## src/rtl/bitwise_result_fifo_if.sv

```systemverilog
// Handshake bundle between the 4-bit logic unit, the result FIFO and its consumer.
// The slave side is the FIFO; the master side is whoever drives the upstream results.
interface bitwise_result_fifo_if #(
    parameter int WIDTH = 4,
    parameter int DEPTH = 4
);
    logic [WIDTH-1:0]         y0_in;
    logic [WIDTH-1:0]         y1_in;
    logic [WIDTH-1:0]         y2_in;
    logic [WIDTH-1:0]         y3_in;
    logic [WIDTH-1:0]         y4_in;
    logic [WIDTH-1:0]         y5_in;
    logic [WIDTH-1:0]         y6_in;
    logic [2:0]               op_sel_in;
    logic                     in_valid_in;
    logic                     in_ready_out;
    logic [WIDTH-1:0]         res_out;
    logic [2:0]               op_out;
    logic                     zero_out;
    logic                     parity_out;
    logic                     out_valid_out;
    logic                     out_ready_in;
    logic [$clog2(DEPTH):0]   count_out;
    logic                     err_out;

    modport slave (
        input  y0_in, y1_in, y2_in, y3_in, y4_in, y5_in, y6_in,
        input  op_sel_in, in_valid_in, out_ready_in,
        output in_ready_out, res_out, op_out, zero_out, parity_out,
        output out_valid_out, count_out, err_out
    );

    modport master (
        output y0_in, y1_in, y2_in, y3_in, y4_in, y5_in, y6_in,
        output op_sel_in, in_valid_in, out_ready_in,
        input  in_ready_out, res_out, op_out, zero_out, parity_out,
        input  out_valid_out, count_out, err_out
    );
endinterface

```

## src/rtl/bitwise_result_fifo.sv

```systemverilog
// Selects one of seven bitwise results by op code and buffers {op, result} in a
// first-word fall-through FIFO; op code 7 is swallowed and latches a sticky error.
module bitwise_result_fifo #(
    parameter int WIDTH = 4,
    parameter int DEPTH = 4
) (
    input logic                    clk_in,
    input logic                    rst_n_in,
    bitwise_result_fifo_if.slave   bus
);
    localparam int AW = $clog2(DEPTH);
    localparam int CW = AW + 1;
    localparam int EW = WIDTH + 3;

    logic [EW-1:0]    mem [DEPTH];
    logic [AW-1:0]    wr_ptr;
    logic [AW-1:0]    rd_ptr;
    logic [CW-1:0]    count;
    logic             err;
    logic [WIDTH-1:0] sel_res;
    logic [EW-1:0]    head;
    logic             in_ready;
    logic             out_valid;
    logic             push_any;
    logic             push_ok;
    logic             pop;

    always_comb begin
        sel_res = '0;
        case (bus.op_sel_in)
            3'd0:    sel_res = bus.y0_in;
            3'd1:    sel_res = bus.y1_in;
            3'd2:    sel_res = bus.y2_in;
            3'd3:    sel_res = bus.y3_in;
            3'd4:    sel_res = bus.y4_in;
            3'd5:    sel_res = bus.y5_in;
            3'd6:    sel_res = bus.y6_in;
            default: sel_res = '0;
        endcase
    end

    // Ready depends only on occupancy, so nothing on the output side reaches upstream combinationally.
    assign in_ready  = (count < CW'(DEPTH));
    assign out_valid = (count != '0);
    assign push_any  = bus.in_valid_in && in_ready;
    assign push_ok   = push_any && (bus.op_sel_in != 3'd7);
    assign pop       = out_valid && bus.out_ready_in;

    always_ff @(posedge clk_in) begin
        if (push_ok) begin
            mem[wr_ptr] <= {bus.op_sel_in, sel_res};
        end
    end

    // Power-of-two depth lets the pointers wrap by plain overflow.
    always_ff @(posedge clk_in or negedge rst_n_in) begin
        if (!rst_n_in) begin
            wr_ptr <= '0;
            rd_ptr <= '0;
            count  <= '0;
            err    <= 1'b0;
        end else begin
            if (push_ok) begin
                wr_ptr <= wr_ptr + AW'(1);
            end
            if (pop) begin
                rd_ptr <= rd_ptr + AW'(1);
            end
            case ({push_ok, pop})
                2'b10:   count <= count + CW'(1);
                2'b01:   count <= count - CW'(1);
                default: count <= count;
            endcase
            if (push_any && (bus.op_sel_in == 3'd7)) begin
                err <= 1'b1;
            end
        end
    end

    assign head             = mem[rd_ptr];
    assign bus.res_out      = out_valid ? head[WIDTH-1:0] : '0;
    assign bus.op_out       = out_valid ? head[EW-1:WIDTH] : 3'd0;
    assign bus.zero_out     = (bus.res_out == '0) && out_valid;
    assign bus.parity_out   = ^bus.res_out;
    assign bus.in_ready_out = in_ready;
    assign bus.out_valid_out = out_valid;
    assign bus.count_out    = count;
    assign bus.err_out      = err;
endmodule

```

## src/flat_wrapper.sv

```systemverilog
// flat-port wrapper written by rule: the top's interface ports become plain ports
module bitwise_result_fifo_flat 
#(
    parameter int WIDTH = 4,
    parameter int DEPTH = 4
)
  (clk_in, rst_n_in, bus_y0_in, bus_y1_in, bus_y2_in, bus_y3_in, bus_y4_in, bus_y5_in, bus_y6_in, bus_op_sel_in, bus_in_valid_in, bus_out_ready_in, bus_in_ready_out, bus_res_out, bus_op_out, bus_zero_out, bus_parity_out, bus_out_valid_out, bus_count_out, bus_err_out);
  bitwise_result_fifo_if #(.WIDTH(WIDTH), .DEPTH(DEPTH)) bus_i ();
  input logic clk_in;
  input logic rst_n_in;
  input wire logic [$bits(bus_i.y0_in)-1:0] bus_y0_in;
  input wire logic [$bits(bus_i.y1_in)-1:0] bus_y1_in;
  input wire logic [$bits(bus_i.y2_in)-1:0] bus_y2_in;
  input wire logic [$bits(bus_i.y3_in)-1:0] bus_y3_in;
  input wire logic [$bits(bus_i.y4_in)-1:0] bus_y4_in;
  input wire logic [$bits(bus_i.y5_in)-1:0] bus_y5_in;
  input wire logic [$bits(bus_i.y6_in)-1:0] bus_y6_in;
  input wire logic [$bits(bus_i.op_sel_in)-1:0] bus_op_sel_in;
  input wire logic [$bits(bus_i.in_valid_in)-1:0] bus_in_valid_in;
  input wire logic [$bits(bus_i.out_ready_in)-1:0] bus_out_ready_in;
  output wire logic [$bits(bus_i.in_ready_out)-1:0] bus_in_ready_out;
  output wire logic [$bits(bus_i.res_out)-1:0] bus_res_out;
  output wire logic [$bits(bus_i.op_out)-1:0] bus_op_out;
  output wire logic [$bits(bus_i.zero_out)-1:0] bus_zero_out;
  output wire logic [$bits(bus_i.parity_out)-1:0] bus_parity_out;
  output wire logic [$bits(bus_i.out_valid_out)-1:0] bus_out_valid_out;
  output wire logic [$bits(bus_i.count_out)-1:0] bus_count_out;
  output wire logic [$bits(bus_i.err_out)-1:0] bus_err_out;
  assign bus_i.y0_in = bus_y0_in;
  assign bus_i.y1_in = bus_y1_in;
  assign bus_i.y2_in = bus_y2_in;
  assign bus_i.y3_in = bus_y3_in;
  assign bus_i.y4_in = bus_y4_in;
  assign bus_i.y5_in = bus_y5_in;
  assign bus_i.y6_in = bus_y6_in;
  assign bus_i.op_sel_in = bus_op_sel_in;
  assign bus_i.in_valid_in = bus_in_valid_in;
  assign bus_i.out_ready_in = bus_out_ready_in;
  assign bus_in_ready_out = bus_i.in_ready_out;
  assign bus_res_out = bus_i.res_out;
  assign bus_op_out = bus_i.op_out;
  assign bus_zero_out = bus_i.zero_out;
  assign bus_parity_out = bus_i.parity_out;
  assign bus_out_valid_out = bus_i.out_valid_out;
  assign bus_count_out = bus_i.count_out;
  assign bus_err_out = bus_i.err_out;
  bitwise_result_fifo #(.WIDTH(WIDTH), .DEPTH(DEPTH)) u_core (.clk_in(clk_in), .rst_n_in(rst_n_in), .bus(bus_i));
endmodule
```

## config.mk

```make
export PLATFORM = ihp-sg13g2
export DESIGN_NAME = bitwise_result_fifo_flat
export DESIGN_NICKNAME = d
export VERILOG_FILES = /design/src/rtl/bitwise_result_fifo_if.sv /design/src/rtl/bitwise_result_fifo.sv /design/src/flat_wrapper.sv
export SDC_FILE = /design/constraint.sdc
export NUM_CORES = 1
export LEC_CHECK = 0
export BUFFER_PORTS_ARGS = -buffer_cell sg13g2_buf_2
export CORE_MARGIN = 30
export CORE_UTILIZATION = 55
export DETAILED_ROUTE_END_ITERATION = 8
export PLACE_DENSITY = 0.87
export RECOVER_POWER = 100
export SYNTH_ARGS = -nofsm -noshare
export SYNTH_HDL_FRONTEND = slang
export SYNTH_SLANG_ARGS = --single-unit
```

## constraint.sdc

```tcl
create_clock -name clk_in -period 1.5 [get_ports clk_in]
set_clock_uncertainty 0.05 [all_clocks]
set_input_delay 0 -clock clk_in [delete_from_list [all_inputs] [get_ports clk_in]]
set_output_delay 0 -clock clk_in [all_outputs]
set_load 0.03 [all_outputs]
```

==> report_table.html, run 1 <==
<table>
<tr><th>Metric</th><th>Value</th></tr>
<tr><th colspan="2">Die</th></tr>
<tr><td>Starting utilization of the core area</td><td>57.0%</td></tr>
<tr><td>Number of rows created at floorplan</td><td>21</td></tr>
<tr><td>Die width</td><td>142 um</td></tr>
<tr><td>Overall die area</td><td>20100 sq um</td></tr>
<tr><td>Area of the core</td><td>6440 sq um</td></tr>
<tr><td># IOs</td><td>50</td></tr>
<tr><td>Total number of tap cells</td><td>0</td></tr>
<tr><td>Die Y</td><td>142 um</td></tr>
<tr><th colspan="2">Synth</th></tr>
<tr><td>Cells taking the most area after synthesis</td><td>dfrbpq_1, mux2_1, mux4_1</td></tr>
<tr><td>Cell type contributing the most total cell area after synthesis</td><td>dfrbpq_1</td></tr>
<tr><td>Flop and latch count out of synthesis</td><td>36</td></tr>
<tr><td>Synth warn</td><td>1</td></tr>
<tr><td>Sequential area share after synthesis</td><td>48.0%</td></tr>
<tr><td>Commonest register cell after synthesis</td><td>dfrbpq_1</td></tr>
<tr><td>Number of library cell types mapped by synthesis</td><td>30</td></tr>
<tr><td>Leading cell types by count after synthesis</td><td>dfrbpq_1, mux2_1, nor2_1</td></tr>
<tr><td>Proportion of netlist area held by the largest area contributor</td><td>48.0%</td></tr>
<tr><td>Post-Syn Instances</td><td>186</td></tr>
<tr><td>Synthesized area divided by synthesized cell count</td><td>19.7 sq um</td></tr>
<tr><td>Summed instance area of the synthesized netlist</td><td>3670 sq um</td></tr>
<tr><td>Count leader, synth</td><td>dfrbpq_1</td></tr>
<tr><th colspan="2">Routing</th></tr>
<tr><td>Detailed Route Iter0 Violations</td><td>92</td></tr>
<tr><td>Via Count</td><td>1564</td></tr>
<tr><td>Total Metal4 wirelength after detailed routing</td><td>76 um</td></tr>
<tr><td>Post-route Metal2 wirelength</td><td>3.78 mm</td></tr>
<tr><td>Number of nets still failing antenna checks after routing</td><td>0</td></tr>
<tr><td>Routed wire length on Metal3</td><td>3.39 mm</td></tr>
<tr><td>Total wire length after detailed routing</td><td>7.24 mm</td></tr>
<tr><td>Via density per instance</td><td>5.59</td></tr>
<tr><td>Remaining design rule violation count</td><td>0</td></tr>
<tr><td>Drt first pass iters</td><td>4</td></tr>
<tr><td>Final routed wire length divided by cell count</td><td>25.9 um</td></tr>
<tr><th colspan="2">Clocking</th></tr>
<tr><td>Root buffer selected by CTS</td><td>buf_4</td></tr>
<tr><td>Clock H-tree levels</td><td>3</td></tr>
<tr><td># Post-CTS Setup Buffers</td><td>0</td></tr>
<tr><td>CTS tree</td><td>built</td></tr>
<tr><td>Clock-pin slew on the worst setup and hold paths</td><td>0.04 ns</td></tr>
<tr><td>Worst-case clock buffer depth</td><td>2</td></tr>
<tr><td>Clk Latency, worst-skew pair</td><td>0.22 ns</td></tr>
<tr><td>Clock buffer count from CTS</td><td>9</td></tr>
<tr><td>CTS sink count</td><td>36</td></tr>
<tr><th colspan="2">Critical path</th></tr>
<tr><td>Cell-by-cell trace of the critical path</td><td>mux4_1 -&gt; xnor2_1 -&gt; xnor2_1 -&gt; and2_1 -&gt; buf_2</td></tr>
<tr><td>Arrival @ worst endpoint</td><td>1.35 ns</td></tr>
<tr><td>Cell with the largest stage delay on the worst path</td><td>dfrbpq_1</td></tr>
<tr><td>Worst setup EP type</td><td>primary output</td></tr>
<tr><td>Required time of the worst setup path</td><td>1.45 ns</td></tr>
<tr><td>Critical Path Start Type</td><td>flop</td></tr>
<tr><td>Most used cell along the critical path</td><td>xnor2_1</td></tr>
<tr><td>Register-to-Register Path Depth</td><td>4</td></tr>
<tr><td>Crit-path max FO</td><td>7</td></tr>
<tr><td>Largest incremental delay on the critical path</td><td>0.35 ns</td></tr>
<tr><td>Category of the most critical setup path</td><td>reg2out</td></tr>
<tr><th colspan="2">Placed design</th></tr>
<tr><td>RD Place Congestion</td><td>0.569</td></tr>
<tr><td>Worst slack at placement</td><td>0.158 ns</td></tr>
<tr><td>Detail Placement HPWL</td><td>5.93 mm</td></tr>
<tr><td># port buffers</td><td>49</td></tr>
<tr><td>Cell Count Post-Placement</td><td>265</td></tr>
<tr><th colspan="2">Finish</th></tr>
<tr><td>Fill cell total of the finished layout</td><td>312</td></tr>
<tr><td>Area growth from synthesis to layout</td><td>21.3%</td></tr>
<tr><td>Count of inserted antenna diode cells</td><td>0</td></tr>
<tr><td>Area occupied by registers</td><td>1760 sq um</td></tr>
<tr><td>Multi-input gate area in the final layout</td><td>1720 sq um</td></tr>
<tr><td>Fraction of layout cells with a size suffix above 1</td><td>16.8%</td></tr>
<tr><td>Post-layout net count</td><td>313</td></tr>
<tr><td>Post-route insts no fill</td><td>280</td></tr>
<tr><th colspan="2">Status</th></tr>
<tr><td>Result of the run</td><td>completed</td></tr>
<tr><th colspan="2">Pwr</th></tr>
<tr><td>Power after layout</td><td>0.00428 W</td></tr>
<tr><td>Peak supply drop</td><td>0.00834 V</td></tr>
<tr><td>Power per cell area</td><td>963 nW/um^2</td></tr>
<tr><td>Reported leakage power</td><td>150 nW</td></tr>
<tr><th colspan="2">Timing</th></tr>
<tr><td>Worst-Margin Slew</td><td>0.402 ns</td></tr>
<tr><td>Setup slack after layout</td><td>0.102 ns</td></tr>
<tr><td>Number of max-fanout violations in the final report</td><td>0</td></tr>
<tr><td>Highest Clock Rate</td><td>0.715 GHz</td></tr>
<tr><td>Setup violation total in the final timing report</td><td>0</td></tr>
<tr><td>Period minus WS final</td><td>1.40 ns</td></tr>
<tr><td>Total count of max-transition violations in the final report</td><td>0</td></tr>
<tr><td>Final period utilization</td><td>93.2%</td></tr>
<tr><td>Normalized max-slew margin</td><td>84.0%</td></tr>
<tr><td>Setup repair after global routing missed its margin</td><td>no</td></tr>
<tr><td>Final Hold Violating Endpoints</td><td>0</td></tr>
<tr><td>Final-layout setup total negative slack</td><td>0 ns</td></tr>
<tr><th colspan="2">Min path</th></tr>
<tr><td>Hold Crit Class</td><td>in2reg</td></tr>
<tr><td>Worst hold path stage count</td><td>3</td></tr>
<tr><th colspan="2">Global routing</th></tr>
<tr><td>Global route total overflow</td><td>0</td></tr>
<tr><td>All-Layer GR Usage</td><td>5.18%</td></tr>
<tr><td>Number of antenna violations at the first check in global routing</td><td>0</td></tr>
<tr><td>Wire length of the first global-routing pass</td><td>11.2 mm</td></tr>
<tr><td>Maximum number of pins on one net before global-route repair</td><td>9</td></tr>
<tr><td>Via count of the first global-routing pass</td><td>1702</td></tr>
<tr><th colspan="2">Flow run</th></tr>
<tr><td>Maxcap violations</td><td>0</td></tr>
</table>
## cells in the final DEF (no fill, tap or decap)
cell type,Yosys,layout
or2_1,2,2
nor4_1,2,2
buf_1,7,28
nand3_1,2,2
xor2_1,2,2
and4_1,1,1
nand3b_1,3,3
a21oi_1,16,16
and3_1,6,6
mux2_1,26,26
nand2_1,2,2
buf_4,1,9
nor3_1,2,2
a221oi_1,4,4
inv_1,10,14
nor2b_1,3,3
or3_1,1,1
tiehi,1,28
a21o_1,1,1
nand2b_1,2,2
nor2_1,17,17
xnor2_1,6,6
a22oi_1,3,3
and2_1,12,12
o21ai_1,5,5
buf_2,1,35
mux4_1,7,7
dfrbpq_1,36,36
nor4_2,3,3
dlygate4sd3_1,0,2
## per-stage QoR
| stage | hold WS (ns) | utilization (%) | area, sq um |
|---|---|---|---|
| 2_1_floorplan | 0.0470 | - | 3870 |
| 3_3_place_gp | 0.173 | 66.6 | 4290 |
| 3_5_place_dp | 0.183 | 66.6 | 4290 |
| 4_1_cts | 0.0297 | 69.5 | 4480 |
| 5_1_grt | 0.0534 | 69.1 | 4450 |
| 6_report | 0.0340 | 69.1 | 4450 |
## kinds of logic after synthesis
kind of cell              Yosys count  share of synthesized area [%]
AOI/OAI and AO/OA                  29                           8.01
xor gates and xnor gates            8                           3.16
buffers and inverters              21                           4.80
DFF                                36                           48.0
muxes                              33                           20.1
other                               1                          0.198
and+or+nand+nor                    58                           15.7
## worst paths after layout
kind / from / end / slack (ns)
worst max-delay path: u_core.rd_ptr[0] / bus_parity_out / 0.10
worst min register to register: u_core.bus.err_out / u_core.bus.err_out / 0.24
worst min-delay path: bus_in_valid_in / u_core.bus.err_out / 0.03
max in group asynchronous: rst_n_in / u_core.bus.count_out[1] / 0.95
min in group asynchronous: rst_n_in / u_core.rd_ptr[1] / 0.43
worst max register to register: u_core.bus.count_out[2] / u_core.mem[2][5] / 0.17
## timing repair
item,CTS,global route
hold endpoints to repair,10,0
resized for setup,0,0
hold buffers,2,0
## power by group
part           switching (W)  internal, W
logic               0.000852     0.000816
clock network       0.000215     0.000227
registers           0.000238      0.00194
## registers in the layout, indices dropped and copies added, names as in the netlist
register and count:
u_core.mem 28, u_core.bus.count_out 3, u_core.rd_ptr 2, u_core.wr_ptr 2, u_core.bus.err_out 1
## cell type report
type                    instances  area share, %
flip-flops and latches         36           39.6
repair buffers                 65           12.4
tie cells                      28           4.57
multi-input cells             128           38.7
inverters                      10           1.22
clock inverters                 4          0.489
clock buffers                   9           2.94
## metal layers
layer / track usage [%] / part of all wire [%] / vias to the layer above
Metal1: - / - / 858
Metal2: 12.6 / 52 / 690
Metal3: 8.56 / 47 / 16
Metal4: 0 / 1.0 / 0
Metal5: 0 / 0 / -
## worst max-delay path: cells and delay by family, from the launching register on
family,cells,cell delay [ns]
flip-flops,1,0.35
multiplexers,1,0.35
XOR/XNOR,2,0.21
buffers and inverters,1,0.12
AND/OR/NAND/NOR,1,0.10
No activity file was read; power rests on OpenSTA's default activity.
==> run 2, diff against run 1 <==
Settings changed: BUFFER_PORTS_ARGS -buffer_cell sg13g2_buf_2 to -buffer_cell sg13g2_buf_4, CAP_MARGIN set to 5.
==> report_table.html, run 2 (same netlist as run 1, synthesis figures left out) <==
<table>
<tr><th>Metric</th><th>Value</th></tr>
<tr><th colspan="2">Finish</th></tr>
<tr><td>Post-route insts no fill</td><td>280</td></tr>
<tr><td>Register name with the most flops</td><td>u_core.mem</td></tr>
<tr><td>Post-layout net count</td><td>313</td></tr>
<tr><td>Fill cell total of the finished layout</td><td>303</td></tr>
<tr><td>Count of inserted antenna diode cells</td><td>0</td></tr>
<tr><td>Most common cell after layout, fill and taps aside</td><td>buf_4</td></tr>
<tr><td>Area growth from synthesis to layout</td><td>26.3%</td></tr>
<tr><td>Multi-input gate area in the final layout</td><td>1720 sq um</td></tr>
<tr><td>Fraction of layout cells with a size suffix above 1</td><td>16.8%</td></tr>
<tr><td>Number of flip-flops in the largest register</td><td>28</td></tr>
<tr><td>Area occupied by registers</td><td>1770 sq um</td></tr>
<tr><td>Leading cell types in the layout, fill and taps excluded</td><td>buf_4, dfrbpq_1, buf_1</td></tr>
<tr><td>Cell area after layout</td><td>4640 sq um</td></tr>
<tr><th colspan="2">Clocking</th></tr>
<tr><td>Clock-pin slew on the worst setup and hold paths</td><td>0.04 ns</td></tr>
<tr><td>CTS tree</td><td>built</td></tr>
<tr><td># Post-CTS Setup Buffers</td><td>0</td></tr>
<tr><td>Clk Latency, worst-skew pair</td><td>0.22 ns</td></tr>
<tr><td>Clock H-tree levels</td><td>3</td></tr>
<tr><td>Worst-case clock buffer depth</td><td>2</td></tr>
<tr><td>Clock buffer count from CTS</td><td>9</td></tr>
<tr><td>CTS sink count</td><td>36</td></tr>
<tr><td>Root buffer selected by CTS</td><td>buf_4</td></tr>
<tr><th colspan="2">Timing</th></tr>
<tr><td>Total count of max-transition violations in the final report</td><td>0</td></tr>
<tr><td>Worst-Margin Slew</td><td>0.416 ns</td></tr>
<tr><td>Setup slack after layout</td><td>0.137 ns</td></tr>
<tr><td>Number of max-fanout violations in the final report</td><td>0</td></tr>
<tr><td>Period minus WS final</td><td>1.36 ns</td></tr>
<tr><td>Final Hold Violating Endpoints</td><td>0</td></tr>
<tr><td>Setup violation total in the final timing report</td><td>0</td></tr>
<tr><td>Final period utilization</td><td>90.9%</td></tr>
<tr><td>Final-layout setup total negative slack</td><td>0 ns</td></tr>
<tr><td>Highest Clock Rate</td><td>0.733 GHz</td></tr>
<tr><td>Setup repair after global routing missed its margin</td><td>no</td></tr>
<tr><td>Normalized max-slew margin</td><td>83.4%</td></tr>
<tr><th colspan="2">Critical path</th></tr>
<tr><td>Worst reg2reg startpoint</td><td>u_core.bus.count_out[2]</td></tr>
<tr><td>Critical Path Start Type</td><td>flop</td></tr>
<tr><td>Required time of the worst setup path</td><td>1.45 ns</td></tr>
<tr><td>Register-to-Register Path Depth</td><td>4</td></tr>
<tr><td>End point of the critical path</td><td>bus_parity_out</td></tr>
<tr><td>Worst setup EP type</td><td>primary output</td></tr>
<tr><td>Arrival @ worst endpoint</td><td>1.31 ns</td></tr>
<tr><td>Crit-path max FO</td><td>7</td></tr>
<tr><td>Endpoint of the lowest-slack register-to-register path</td><td>u_core.mem[3][5]</td></tr>
<tr><td>Setup crit start</td><td>u_core.rd_ptr[0]</td></tr>
<tr><td>R2r setup slk</td><td>0.14 ns</td></tr>
<tr><td>Category of the most critical setup path</td><td>reg2out</td></tr>
<tr><th colspan="2">Die</th></tr>
<tr><td>Starting utilization of the core area</td><td>57.0%</td></tr>
<tr><td>Area of the core</td><td>6440 sq um</td></tr>
<tr><td>Total number of tap cells</td><td>0</td></tr>
<tr><td>Die width</td><td>142 um</td></tr>
<tr><td>Number of rows created at floorplan</td><td>21</td></tr>
<tr><td>Overall die area</td><td>20100 sq um</td></tr>
<tr><td># IOs</td><td>50</td></tr>
<tr><td>Die Y</td><td>142 um</td></tr>
<tr><th colspan="2">Global routing</th></tr>
<tr><td>All-Layer GR Usage</td><td>5.37%</td></tr>
<tr><td>Maximum number of pins on one net before global-route repair</td><td>9</td></tr>
<tr><td>Number of antenna violations at the first check in global routing</td><td>0</td></tr>
<tr><td>Global route total overflow</td><td>0</td></tr>
<tr><td>Via count of the first global-routing pass</td><td>1689</td></tr>
<tr><td>Wire length of the first global-routing pass</td><td>11.7 mm</td></tr>
<tr><th colspan="2">Flow run</th></tr>
<tr><td>Maxcap violations</td><td>0</td></tr>
<tr><th colspan="2">Routing</th></tr>
<tr><td>Total wire length after detailed routing</td><td>7.83 mm</td></tr>
<tr><td>Final routed wire length divided by cell count</td><td>28.0 um</td></tr>
<tr><td>Drt first pass iters</td><td>5</td></tr>
<tr><td>Detailed Route Iter0 Violations</td><td>59</td></tr>
<tr><td>Number of nets still failing antenna checks after routing</td><td>0</td></tr>
<tr><td>Via density per instance</td><td>5.71</td></tr>
<tr><td>Via Count</td><td>1599</td></tr>
<tr><td>Remaining design rule violation count</td><td>0</td></tr>
<tr><th colspan="2">Placed design</th></tr>
<tr><td>RD Place Congestion</td><td>0.565</td></tr>
<tr><td>Detail Placement HPWL</td><td>6.41 mm</td></tr>
<tr><td>Post-place instance area</td><td>4560 sq um</td></tr>
<tr><td># port buffers</td><td>49</td></tr>
<tr><td>Worst slack at placement</td><td>0.171 ns</td></tr>
<tr><td>Cell Count Post-Placement</td><td>265</td></tr>
<tr><th colspan="2">Pwr</th></tr>
<tr><td>Peak supply drop</td><td>0.00451 V</td></tr>
<tr><td>Power per cell area</td><td>939 nW/um^2</td></tr>
<tr><td>Power after layout</td><td>0.00435 W</td></tr>
<tr><td>Reported leakage power</td><td>140 nW</td></tr>
<tr><th colspan="2">Min path</th></tr>
<tr><td>Hold Crit Class</td><td>in2reg</td></tr>
<tr><th colspan="2">Status</th></tr>
<tr><td>Result of the run</td><td>completed</td></tr>
</table>
## run 2: changes by cell type in the layout (fill, tap and decap cells not counted)
cell and change:
buf_2 -35, buf_4 +34, dfrbpq_2 +1, dfrbpq_1 -1, buf_1 +1
## run 2: layer usage
metal / wire, um / global-route usage [%]
Metal4: 152 / 0
Metal3: 3540 / 8.85
Metal5: 0 / 0
Metal2: 4130 / 13.1
## run 2: area by class of cell
type | instances | area share (%)
multi-input combinational | 128 | 37.2
inverter | 10 | 1.17
clock buffer | 9 | 2.82
sequential | 36 | 38.1
tie | 28 | 4.38
clock inverter | 4 | 0.470
timing repair buffer | 65 | 15.9
## run 2: power breakdown
group	switching [W]	internal (W)	total, W
logic	0.000887	0.000827	0.00171
clock network	0.000223	0.000228	0.000451
registers	0.000249	0.00194	0.00219
total	0.00136	0.00299	0.00435
## run 2: critical path, cell delays in order, from the launching register on
cell and delay (ns):
dfrbpq_2 0.27, mux4_1 0.31, xor2_1 0.14, xnor2_1 0.12
and2_1 0.10, buf_1 0.16
## run 2: worst min path at each step
| stage | startpoint | endpoint | slack, ns | cells after the start |
|---|---|---|---|---|
| floorplan | rst_n_in | u_core.bus.count_out[0] | 0.05 | 0 |
| global placement | bus_out_ready_in | u_core.rd_ptr[1] | 0.16 | 3 |
| detailed placement | bus_out_ready_in | u_core.rd_ptr[1] | 0.16 | 3 |
| CTS | bus_in_valid_in | u_core.bus.err_out | 0.04 | 3 |
| global route | bus_in_valid_in | u_core.bus.err_out | 0.05 | 3 |
| finish | bus_in_valid_in | u_core.bus.err_out | 0.05 | 3 |
## run 2: timing repair
action,in CTS,in global routing
hold buffers,2,0
endpoints found under the setup margin,0,1
gates resized for setup,0,1
endpoints found under the hold margin,10,0
## run 2: per-stage QoR
stage	hold WS (ns)	utilization [%]
detailed placement	0.164	70.8
finish	0.0512	72.0
global route	0.0474	72.0
CTS	0.0440	73.7
global placement	0.157	70.8
floorplan	0.0470	-
==> run 3, diff against run 2 <==
Settings changed: CORE_MARGIN 30 to 25, CTS_CLUSTER_SIZE set to 7.
==> report_table.html, run 3 (same netlist as run 1, synthesis figures left out) <==
<table>
<tr><th>Metric</th><th>Value</th></tr>
<tr><th colspan="2">Placed design</th></tr>
<tr><td>Detail Placement HPWL</td><td>6.08 mm</td></tr>
<tr><td># port buffers</td><td>49</td></tr>
<tr><td>Post-place instance area</td><td>4550 sq um</td></tr>
<tr><td>RD Place Congestion</td><td>0.550</td></tr>
<tr><th colspan="2">Clocking</th></tr>
<tr><td>CTS sink count</td><td>36</td></tr>
<tr><td>Post-CTS resize count</td><td>0</td></tr>
<tr><td>Root buffer selected by CTS</td><td>buf_4</td></tr>
<tr><td>Clock H-tree levels</td><td>3</td></tr>
<tr><td>Worst-case clock buffer depth</td><td>2</td></tr>
<tr><td>Clock buffer count from CTS</td><td>9</td></tr>
<tr><td>Clock-pin slew on the worst setup and hold paths</td><td>0.04 ns</td></tr>
<tr><td>CTS tree</td><td>built</td></tr>
<tr><td>Clk Latency, worst-skew pair</td><td>0.22 ns</td></tr>
<tr><th colspan="2">Critical path</th></tr>
<tr><td>Cell with the largest stage delay on the worst path</td><td>mux4_1</td></tr>
<tr><td>Cell-by-cell trace of the critical path</td><td>mux4_1 -&gt; nor4_1 -&gt; and2_1 -&gt; buf_1</td></tr>
<tr><td>Setup crit start</td><td>u_core.rd_ptr[0]</td></tr>
<tr><td>Endpoint of the lowest-slack register-to-register path</td><td>u_core.mem[1][3]</td></tr>
<tr><td>Critical Path Start Type</td><td>flop</td></tr>
<tr><td>Register-to-Register Path Depth</td><td>6</td></tr>
<tr><td>Largest incremental delay on the critical path</td><td>0.35 ns</td></tr>
<tr><td>Worst reg2reg startpoint</td><td>u_core.bus.count_out[2]</td></tr>
<tr><td>Arrival @ worst endpoint</td><td>1.34 ns</td></tr>
<tr><td>Worst setup EP type</td><td>primary output</td></tr>
<tr><td>R2r setup slk</td><td>0.17 ns</td></tr>
<tr><td>Category of the most critical setup path</td><td>reg2out</td></tr>
<tr><td>Crit-path max FO</td><td>7</td></tr>
<tr><td>Required time of the worst setup path</td><td>1.45 ns</td></tr>
<tr><th colspan="2">Global routing</th></tr>
<tr><td>Maximum number of pins on one net before global-route repair</td><td>9</td></tr>
<tr><td>Number of antenna violations at the first check in global routing</td><td>0</td></tr>
<tr><td>All-Layer GR Usage</td><td>5.98%</td></tr>
<tr><td>Global route total overflow</td><td>0</td></tr>
<tr><td>Wire length of the first global-routing pass</td><td>11.4 mm</td></tr>
<tr><td>Via count of the first global-routing pass</td><td>1733</td></tr>
<tr><th colspan="2">Timing</th></tr>
<tr><td>Setup repair after global routing missed its margin</td><td>no</td></tr>
<tr><td>Highest Clock Rate</td><td>0.720 GHz</td></tr>
<tr><td>Normalized max-slew margin</td><td>86.3%</td></tr>
<tr><td>Final period utilization</td><td>92.6%</td></tr>
<tr><td>Worst-Margin Slew</td><td>0.342 ns</td></tr>
<tr><td>Number of max-fanout violations in the final report</td><td>0</td></tr>
<tr><td>Period minus WS final</td><td>1.39 ns</td></tr>
<tr><td>Setup violation total in the final timing report</td><td>0</td></tr>
<tr><td>Final-layout setup total negative slack</td><td>0 ns</td></tr>
<tr><td>Final Hold Violating Endpoints</td><td>0</td></tr>
<tr><td>Total count of max-transition violations in the final report</td><td>0</td></tr>
<tr><th colspan="2">Min path</th></tr>
<tr><td>Hold Path Origin</td><td>bus_in_valid_in</td></tr>
<tr><td>Hold Crit Class</td><td>in2reg</td></tr>
<tr><td>Worst hold path stage count</td><td>3</td></tr>
<tr><td>Worst-case hold path end point</td><td>u_core.bus.err_out</td></tr>
<tr><th colspan="2">Flow run</th></tr>
<tr><td>Maxcap violations</td><td>0</td></tr>
<tr><th colspan="2">Die</th></tr>
<tr><td>Overall die area</td><td>17300 sq um</td></tr>
<tr><td>Starting utilization of the core area</td><td>57.0%</td></tr>
<tr><td>Die Y</td><td>132 um</td></tr>
<tr><td>Total number of tap cells</td><td>0</td></tr>
<tr><td>Number of rows created at floorplan</td><td>21</td></tr>
<tr><td>Area of the core</td><td>6440 sq um</td></tr>
<tr><td># IOs</td><td>50</td></tr>
<tr><td>Die width</td><td>132 um</td></tr>
<tr><th colspan="2">Routing</th></tr>
<tr><td>Total wire length after detailed routing</td><td>7.19 mm</td></tr>
<tr><td>Post-route Metal2 wirelength</td><td>3.65 mm</td></tr>
<tr><td>Remaining design rule violation count</td><td>0</td></tr>
<tr><td>Number of nets still failing antenna checks after routing</td><td>0</td></tr>
<tr><td>Final routed wire length divided by cell count</td><td>25.8 um</td></tr>
<tr><td>Routed wire length on Metal3</td><td>3.43 mm</td></tr>
<tr><td>Via Count</td><td>1609</td></tr>
<tr><td>Uppermost metal layer occupied by signal nets</td><td>Metal4</td></tr>
<tr><td>Total Metal4 wirelength after detailed routing</td><td>115 um</td></tr>
<tr><td>Detailed Route Iter0 Violations</td><td>99</td></tr>
<tr><td>Via density per instance</td><td>5.77</td></tr>
<tr><td>Drt first pass iters</td><td>4</td></tr>
<tr><th colspan="2">Finish</th></tr>
<tr><td>Final cell utilization of the core</td><td>71.8%</td></tr>
<tr><td>Cell area after layout</td><td>4620 sq um</td></tr>
<tr><td>Count of inserted antenna diode cells</td><td>0</td></tr>
<tr><td>Area growth from synthesis to layout</td><td>25.9%</td></tr>
<tr><td>Fraction of layout cells with a size suffix above 1</td><td>16.5%</td></tr>
<tr><td>Post-layout net count</td><td>312</td></tr>
<tr><td>Most common cell after layout, fill and taps aside</td><td>buf_4</td></tr>
<tr><td>Number of flip-flops in the largest register</td><td>28</td></tr>
<tr><td>Fill cell total of the finished layout</td><td>304</td></tr>
<tr><td>Register name with the most flops</td><td>u_core.mem</td></tr>
<tr><td>Leading cell types in the layout, fill and taps excluded</td><td>buf_4, dfrbpq_1, buf_1, tiehi, mux2_1</td></tr>
<tr><th colspan="2">Pwr</th></tr>
<tr><td>Reported leakage power</td><td>141 nW</td></tr>
<tr><td>Peak supply drop</td><td>0.00691 V</td></tr>
<tr><td>Power per cell area</td><td>932 nW/um^2</td></tr>
<tr><th colspan="2">Status</th></tr>
<tr><td>Result of the run</td><td>completed</td></tr>
</table>
run 3: final cells by class:
cell class | count | area (sq um) | share of cell area (%)
sequential | 36 | 1760 | 38.2
multi-input combinational | 128 | 1720 | 37.3
timing repair buffer | 64 | 724 | 15.7
tie | 28 | 203 | 4.40
clock buffer | 9 | 131 | 2.83
inverter | 10 | 54.4 | 1.18
clock inverter | 4 | 21.8 | 0.471
run 3: worst max-delay path by stage:
| stage | to | cells after the start |
|---|---|---|
| floorplan | u_core.mem[2][3] | 4 |
| global placement | u_core.mem[2][6] | 4 |
| detailed placement | u_core.mem[1][1] | 6 |
| CTS | bus_parity_out | 5 |
| global route | bus_zero_out | 4 |
| finish | bus_zero_out | 4 |
run 3: worst max-delay path, delay by kind of cell, from the launching register on:
family        cells  cell delay (ns)
buf+inv           1             0.15
flops             1             0.34
mux               1             0.35
simple gates      2             0.28
run 3: per-layer routing:
metal	track usage, %	vias up
Metal5	0	-
Metal4	0	0
Metal3	9.85	25
Metal2	14.6	726
Metal1	-	858
run 3: repair_timing:
item | CTS | global route
hold buffers | 2 | 0
hold endpoints to repair | 11 | 0
setup buffers | 0 | 0
setup endpoints to repair | 0 | 0
run 3: power breakdown:
group / internal, W / switching (W)
Combinational: 0.000830 / 0.000841
Clock: 0.000227 / 0.000218
Sequential: 0.00194 / 0.000255
run 3: stage by stage:
step,instances,hold slack (ns),total power [W],setup slack [ns]
floorplan,213,0.0470,0.00341,0.264
global placement,264,0.157,0.00408,0.251
detailed placement,264,0.162,0.00412,0.191
CTS,279,0.0391,0.00457,0.0946
global route,279,0.0566,0.00455,0.0255
finish,279,0.0444,0.00431,0.111
